### config.mk
export PLATFORM = asap7
export DESIGN_NAME = frac_n_ctrl
export DESIGN_NICKNAME = d
export VERILOG_FILES = /design/src/rtl/frac_n_pkg.sv /design/src/rtl/div_ratio_sat.sv /design/src/rtl/frac_n_ctrl.sv
export SDC_FILE = /design/constraint.sdc
export NUM_CORES = 1
export LEC_CHECK = 0
export BUFFER_PORTS_ARGS = -buffer_cell BUFx4_ASAP7_75t_R
export CORE_MARGIN = 2.5
export CORE_UTILIZATION = 29
export CORNER = WC
export DETAILED_ROUTE_END_ITERATION = 10
export PLACE_DENSITY_LB_ADDON = 0.3
export SYNTH_ARGS = -nofsm -noshare
export SYNTH_HDL_FRONTEND = slang
export SYNTH_SLANG_ARGS = --single-unit
### constraint.sdc
# times in ps, capacitances in fF
create_clock -name clk -period 790 [get_ports clk]
set_input_delay 158 -clock clk [delete_from_list [all_inputs] [get_ports clk]]
set_output_delay 158 -clock clk [all_outputs]
set_load 2 [all_outputs]
### src/rtl/frac_n_pkg.sv
// Shared types and helpers for the fractional-N divider sequencing controller.
package frac_n_pkg;

  localparam int STATE_W = 2;

  typedef enum logic [STATE_W-1:0] {
    ST_OFF    = 2'd0,
    ST_MRST   = 2'd1,
    ST_SETTLE = 2'd2,
    ST_RUN    = 2'd3
  } state_t;

  // Bits needed to hold a down-counter value in the range 0..max_count.
  function automatic int cnt_width(input int max_count);
    int w;
    w = 1;
    for (int i = 0; i < 31; i++) begin
      if ((1 << w) <= max_count) w = w + 1;
    end
    return w;
  endfunction

endpackage

### src/rtl/div_ratio_sat.sv
// Adds the signed modulator dither to the integer ratio and saturates the
// result into the range the multi-modulus divider can actually produce.
module div_ratio_sat #(
  parameter int WIDTH_INT = 8,
  parameter int ORDER     = 3,
  parameter int DIV_MIN   = 16,
  parameter int DIV_MAX   = 255
) (
  input  logic [WIDTH_INT-1:0] n_int,
  input  logic [ORDER-1:0]     dither,
  input  logic                 use_dither,
  output logic [WIDTH_INT-1:0] ratio,
  output logic                 clamp
);

  // Two guard bits: one for the carry above the unsigned range, one for sign.
  localparam int SUM_W = WIDTH_INT + 2;
  localparam logic signed [SUM_W-1:0] MIN_S = SUM_W'(DIV_MIN);
  localparam logic signed [SUM_W-1:0] MAX_S = SUM_W'(DIV_MAX);

  logic signed [SUM_W-1:0] base;
  logic signed [SUM_W-1:0] offs;
  logic signed [SUM_W-1:0] sum;

  assign base = signed'({2'b00, n_int});
  assign offs = use_dither ? signed'({{(SUM_W-ORDER){dither[ORDER-1]}}, dither}) : '0;
  assign sum  = base + offs;

  // Saturate the sum to the divider limits and flag when that happened.
  always_comb begin
    ratio = sum[WIDTH_INT-1:0];
    clamp = 1'b0;
    if (sum < MIN_S) begin
      ratio = WIDTH_INT'(DIV_MIN);
      clamp = 1'b1;
    end else if (sum > MAX_S) begin
      ratio = WIDTH_INT'(DIV_MAX);
      clamp = 1'b1;
    end
  end

endmodule

### src/rtl/frac_n_ctrl.sv
// Sequencing controller for the fractional-N divider: owns the MASH modulator
// reset and input word, produces the per-cycle division ratio and applies
// new channel settings through a valid/ready handshake.
//
//   state  | meaning
//   OFF    | loop idle, modulator held in reset, config may be written
//   MRST   | modulator reset pulse, undithered ratio to the divider
//   SETTLE | modulator running but its output not yet trusted
//   RUN    | dithered ratio, seamless config updates allowed
module frac_n_ctrl
  import frac_n_pkg::*;
#(
  parameter int WIDTH_MODULUS = 16,
  parameter int ORDER         = 3,
  parameter int WIDTH_INT     = 8,
  parameter int DIV_MIN       = 16,
  parameter int DIV_MAX       = 255,
  parameter int DEFAULT_INT   = 64,
  parameter int RST_CYCLES    = 2,
  parameter int SETTLE_CYCLES = 11
) (
  input  logic                     clk,
  input  logic                     rst_n,
  input  logic                     enable,
  input  logic                     cfg_valid,
  output logic                     cfg_ready,
  input  logic [WIDTH_INT-1:0]     cfg_n_int,
  input  logic [WIDTH_MODULUS-1:0] cfg_n_frac,
  input  logic                     cfg_reseed,
  output logic                     mod_rst,
  output logic [WIDTH_MODULUS-1:0] mod_data_in,
  input  logic [ORDER-1:0]         mod_data_out,
  output logic [WIDTH_INT-1:0]     div_ratio,
  output logic                     div_valid,
  output logic                     clamp_flag,
  input  logic                     clamp_clr,
  output logic [STATE_W-1:0]       state_o
);

  localparam int CNT_MAX = (RST_CYCLES > SETTLE_CYCLES) ? RST_CYCLES : SETTLE_CYCLES;
  localparam int CNT_W   = cnt_width(CNT_MAX);
  localparam logic [CNT_W-1:0] RST_LOAD    = CNT_W'(RST_CYCLES - 1);
  localparam logic [CNT_W-1:0] SETTLE_LOAD = CNT_W'(SETTLE_CYCLES - 1);

  state_t                   state;
  state_t                   state_nxt;
  logic [CNT_W-1:0]         cnt;
  logic [WIDTH_INT-1:0]     n_int_r;
  logic [WIDTH_MODULUS-1:0] n_frac_r;
  logic                     cfg_xfer;
  logic                     use_dither;
  logic [WIDTH_INT-1:0]     sat_ratio;
  logic                     sat_clamp;

  assign cfg_xfer   = cfg_valid & cfg_ready;
  // Dither only feeds the divider while the modulator stays in RUN; a reseed
  // edge already uses the plain integer ratio.
  assign use_dither = (state == ST_RUN) && (state_nxt == ST_RUN);
  assign state_o    = state;

  div_ratio_sat #(
    .WIDTH_INT (WIDTH_INT),
    .ORDER     (ORDER),
    .DIV_MIN   (DIV_MIN),
    .DIV_MAX   (DIV_MAX)
  ) u_sat (
    .n_int      (n_int_r),
    .dither     (mod_data_out),
    .use_dither (use_dither),
    .ratio      (sat_ratio),
    .clamp      (sat_clamp)
  );

  // Next-state decision; enable low overrides everything.
  always_comb begin
    state_nxt = state;
    if (!enable) begin
      state_nxt = ST_OFF;
    end else begin
      case (state)
        ST_OFF:    state_nxt = ST_MRST;
        ST_MRST:   if (cnt == '0) state_nxt = ST_SETTLE;
        ST_SETTLE: if (cnt == '0) state_nxt = ST_RUN;
        ST_RUN:    if (cfg_xfer && cfg_reseed) state_nxt = ST_MRST;
        default:   state_nxt = ST_OFF;
      endcase
    end
  end

  // State, shared phase counter, config registers and all registered outputs.
  always_ff @(posedge clk or negedge rst_n) begin
    if (!rst_n) begin
      state       <= ST_OFF;
      cnt         <= '0;
      n_int_r     <= WIDTH_INT'(DEFAULT_INT);
      n_frac_r    <= '0;
      mod_rst     <= 1'b1;
      mod_data_in <= '0;
      div_ratio   <= WIDTH_INT'(DEFAULT_INT);
      div_valid   <= 1'b0;
      clamp_flag  <= 1'b0;
      cfg_ready   <= 1'b1;
    end else begin
      state       <= state_nxt;
      mod_data_in <= n_frac_r;
      if (cfg_xfer) begin
        n_int_r  <= cfg_n_int;
        n_frac_r <= cfg_n_frac;
      end

      case (state_nxt)
        ST_MRST:   cnt <= (state != ST_MRST)   ? RST_LOAD    : cnt - 1'b1;
        ST_SETTLE: cnt <= (state != ST_SETTLE) ? SETTLE_LOAD : cnt - 1'b1;
        default:   cnt <= '0;
      endcase

      mod_rst   <= (state_nxt == ST_OFF) || (state_nxt == ST_MRST);
      cfg_ready <= (state_nxt == ST_OFF) || (state_nxt == ST_RUN);
      div_valid <= (state_nxt != ST_OFF);

      // The ratio holds its last value while idle; only freshly loaded
      // ratios can raise the sticky clamp indication.
      if (state_nxt != ST_OFF) div_ratio <= sat_ratio;

      if ((state_nxt != ST_OFF) && sat_clamp) clamp_flag <= 1'b1;
      else if (clamp_clr)                     clamp_flag <= 1'b0;
    end
  end

endmodule
==> run summary <==
The flow ran to the end, and the final reports show no timing, DRC or antenna violations. For this run, the leading register cell type out of synthesis is DFFASRHQNx1. The number of antenna-violating nets in the routed design is 0. The M4 usage in global routing was 0.0235.

The growth of design area from synthesis to finish came out at 29.2%. At the end of the flow, the number of nets in the layout was 438. The slowest stage of the critical path belongs to the cell DFFASRHQNx1.

The final cycle utilization of the critical path is 0.899, and the number of DRC markers after the initial detailed-route iteration is 36. The tree is rooted in a BUFx4. For the worst-skew pair, the clock arrives at the later sink with an insertion delay of 89 ps. The starting utilization of the core area is 0.301, and the total inserted antenna cells is 0. Number of max-slew violations in the final report: 0. Die width: 17.0 um. Global routing finished with a remaining overflow of 0. After detailed routing, the number of remaining DRC violations is 0. TritonCTS built the clock tree.

In the routed layout, each cell is associated on average with a via count of 5.77. The critical path crosses 13 cells after its start point. The logs give 771 ps for the arrival time of the worst setup path and 285 for the post-synthesis instance total. The run gives 0 as the post-cts repair resize count. The initialized floorplan defines 43 standard-cell rows. The routed design has 926 um of wire.

The number of fill cells in the layout came out at 700. For the pin with the worst max-slew slack, the measured transition is 229 ps. The sequential area share after synthesis was 0.527. The category of the most critical setup path is flip-flop to flip-flop. The routed design could run at a clock period as short as 710 ps.

For this design the ratio of total power to cell area is 4390 nW/um^2. The number of register bits inferred by synthesis was 58; the total setup violations reported at the end of the flow was 0. The die is 17.0 um tall. The category of the worst setup path capture point is a flip-flop. The run gives 718 um as the half-perimeter wire length after detailed placement. Counting every sink on the clock net gives 58. The origin of the worst setup path is state_o[1]$_DFF_PN0_. The storage element area was 22.0 um^2; the number of stages on the worst hold path was 1. Along the worst path, the maximum fanout reaches 5. In this run the tool buffered the top-level ports with 62 buffer cells. The run gives 2 as the largest buffer count on any clock path. The global routing usage on M3 came out at 0.0728. In the final layout, the multi-input gates occupy 15.9 um^2. The clock arrives with 5.51 ps of skew. The cell area that synthesis handed to floorplanning was 41.7 um^2. The type of the most critical hold path is flip-flop to flip-flop. For this design, the CTS-stage hold fixing added 0 buffers. The largest single stage delay on the critical path is 118 ps. Derived from the worst setup path, the maximum achievable clock frequency is 1410 MHz. The fraction of synthesis flops using an asynchronous set or reset pin was 1.00. The logs give 80 ps for the slack of the worst reg-to-reg path and 0.285 for the remaining max-slew budget at the tightest pin. Depth of the most critical reg-to-reg path: 13.

The worst setup path is launched from a flip-flop. The tools report the end of the worst register-to-register path as clamp_flag$_DFFE_PN0P_. The number of warnings reported in the yosys synthesis log was 1; the number of global-route vias before repair was 2717.

The run gives 0.389 as the share of the core filled with cells in the final layout. Walking the worst path, the cells encountered are INVx2, AND2x2, AND3x1, AND3x1, FAx1, BUFx2, INVx1, AND5x1, AO21x1, XOR2x2, AND2x2, AND5x1, OR3x1. The maximum vdd ir drop is 0.00114 V. The critical path contains buffers and inverters numbering 3 combined. Most heavily used metal layer in global routing: M2.

The region available for standard cell placement spans 139 um^2. The run gives 289 um^2 as the floorplan die area. The congestion estimate from routability-driven global placement came to 0.535. The tools report the total track usage as 0.0395.

Grouping stages by cell kind, the critical path spends the most delay in simple AND/OR/NAND/NOR gates. The logs give 33 for the number of unique standard cell types used by synthesis and 2855 for the total vias in the final route. The leakage power was 0.494 uW. The final number of hold-violating endpoints came out at 0.

Entering global routing, the biggest net connects 59 pins. Reg-to-reg startpoint: state_o[1]$_DFF_PN0_. The first global-routing pass estimated 1.42 mm of wire. The clock-pin slew reported for the worst setup and hold paths after clock tree synthesis is 32 ps. The post-CTS repair timing setup buffer count was 0.

Averaged over all synthesized cells, the footprint is 0.146 um^2. The first TritonRoute pass finished after 3 iterations. The max-cap violation count was 0; the worst endpoint required time was 851 ps. The tools report the termination of the worst setup path as clamp_flag$_DFFE_PN0P_.

CTS built an H-tree with a depth of 3. Top-level I/O count: 63. The M2 routing resource usage after global routing was 0.0736. Dividing the detail-routed wire length by the instance count gives 1.87 um. Share of post-route cells with drive strength above 1: 0.318. Setup repair after global routing left no endpoint under its margin.

For the summed negative setup slack over all endpoints, the log shows 0 ps. In this run, CTS created clock tree buffers numbering 9.
[layer usage]
metal,part of all wire,vias to the layer above,wire (um)
M1,-,1098,-
M2,0.34,1549,316
M3,0.45,142,421
M4,0.11,66,102
M5,0.092,0,85
M6,0,0,0
M7,0,-,0
[cell type report]
class                           count  area share
Timing Repair Buffer               66       0.123
Sequential cell                    58       0.408
Clock buffer                       11      0.0246
Multi-Input combinational cell    153       0.295
Tap cell                           86      0.0465
Clock inverter                      5     0.00785
Inverter                           58      0.0482
Tie cell                           58      0.0471
[worst register-to-register path, stage delays in order (launching register included)]
cell and delay, ps:
DFFASRHQNx1 118, INVx2 35, AND2x2 53, AND3x1 53
AND3x1 57, FAx1 39, BUFx2 45, INVx1 14
AND5x1 67, AO21x1 38, XOR2x2 39, AND2x2 30
AND5x1 63, OR3x1 28
[cells by family after synthesis]
kind of cell             synth area share
adder cells (fa/ha/maj)           0.00489
buffers and inverters              0.0912
other                             0.00105
AO/OA/AOI/OAI                       0.140
XOR/XNOR                           0.0542
AND/OR/NAND/NOR                     0.182
flip-flops                          0.527
[power breakdown]
group / total [uW] / switching [uW] / leakage, uW / internal, uW
clock: 53.6 / 26.8 / 0.0301 / 26.8
combinational: 91.1 / 43.5 / 0.330 / 47.3
sequential: 91.7 / 10.2 / 0.135 / 81.4
[cell usage after synthesis (3+ instances only)]
| cell type | count | share of area |
|---|---|---|
| INVx1 | 54 | 0.057 |
| AND4x1 | 4 | 0.0098 |
| OR4x1 | 3 | 0.0073 |
| OAI21x1 | 3 | 0.0084 |
| INVx2 | 4 | 0.0056 |
| AND3x1 | 25 | 0.052 |
| AO32x1 | 4 | 0.011 |
| OR3x1 | 7 | 0.015 |
| OA21x2 | 13 | 0.032 |
| XOR2x2 | 4 | 0.015 |
| NAND2x1 | 15 | 0.031 |
| AND2x2 | 11 | 0.023 |
| XNOR2x2 | 9 | 0.035 |
| BUFx3 | 3 | 0.0063 |
| NOR2x1 | 6 | 0.013 |
| BUFx2 | 11 | 0.019 |
| AND5x1 | 4 | 0.011 |
| DFFASRHQNx1 | 58 | 0.53 |
| AO21x1 | 29 | 0.061 |
[per-stage QoR]
stage          instances  instance area (um^2)  hold WS, ps  total power [uW]  worst slack [ps]
2_1_floorplan        342                  44.2         70.3               159              17.5
3_3_place_gp         479                  52.1         71.0               185              39.3
3_5_place_dp         479                  52.1         71.2               185              29.2
4_1_cts              495                  53.9         68.4               239              76.6
5_1_grt              495                  53.9         71.8               246              56.2
6_report             495                  53.9         68.1               236              79.8
[registers in the layout, summed over array words and instances, names as in the netlist]
name,flops
cnt,4
n_frac_r,16
n_int_r,8
state_o,2
cfg_ready,1
mod_data_in,16
clamp_flag,1
div_ratio,8
div_valid,1
mod_rst,1
[worst min path at each step]
stage | endpoint | start | slack, ps
6_report | mod_data_in[15]$_DFF_PN0_ | n_frac_r[15]$_DFFE_PN0P_ | 68
5_1_grt | mod_data_in[7]$_DFF_PN0_ | n_frac_r[7]$_DFFE_PN0P_ | 72
4_1_cts | mod_data_in[15]$_DFF_PN0_ | n_frac_r[15]$_DFFE_PN0P_ | 68
3_5_place_dp | mod_data_in[1]$_DFF_PN0_ | n_frac_r[1]$_DFFE_PN0P_ | 71
3_3_place_gp | mod_data_in[7]$_DFF_PN0_ | n_frac_r[7]$_DFFE_PN0P_ | 71
2_1_floorplan | mod_data_in[10]$_DFF_PN0_ | n_frac_r[10]$_DFFE_PN0P_ | 70
[layout by cell type, fill, tap and decap left out, drive strengths merged, types with 2 or more instances in the layout]
cell type and n:
OR3 7, BUF 77, AO32 4, OAI21 3, INV 63, AND3 26, AO21 29, AND5 4
OR5 2, AND2 11, OR4 3, OR2 2, DFFASRHQN 58, XOR2 4, AOI21 2, TIEHI 58
AND4 4, NOR2 6, XNOR2 10, OA211 2, NAND2 15, OA21 13
No activity file was read; power rests on OpenSTA's default activity.
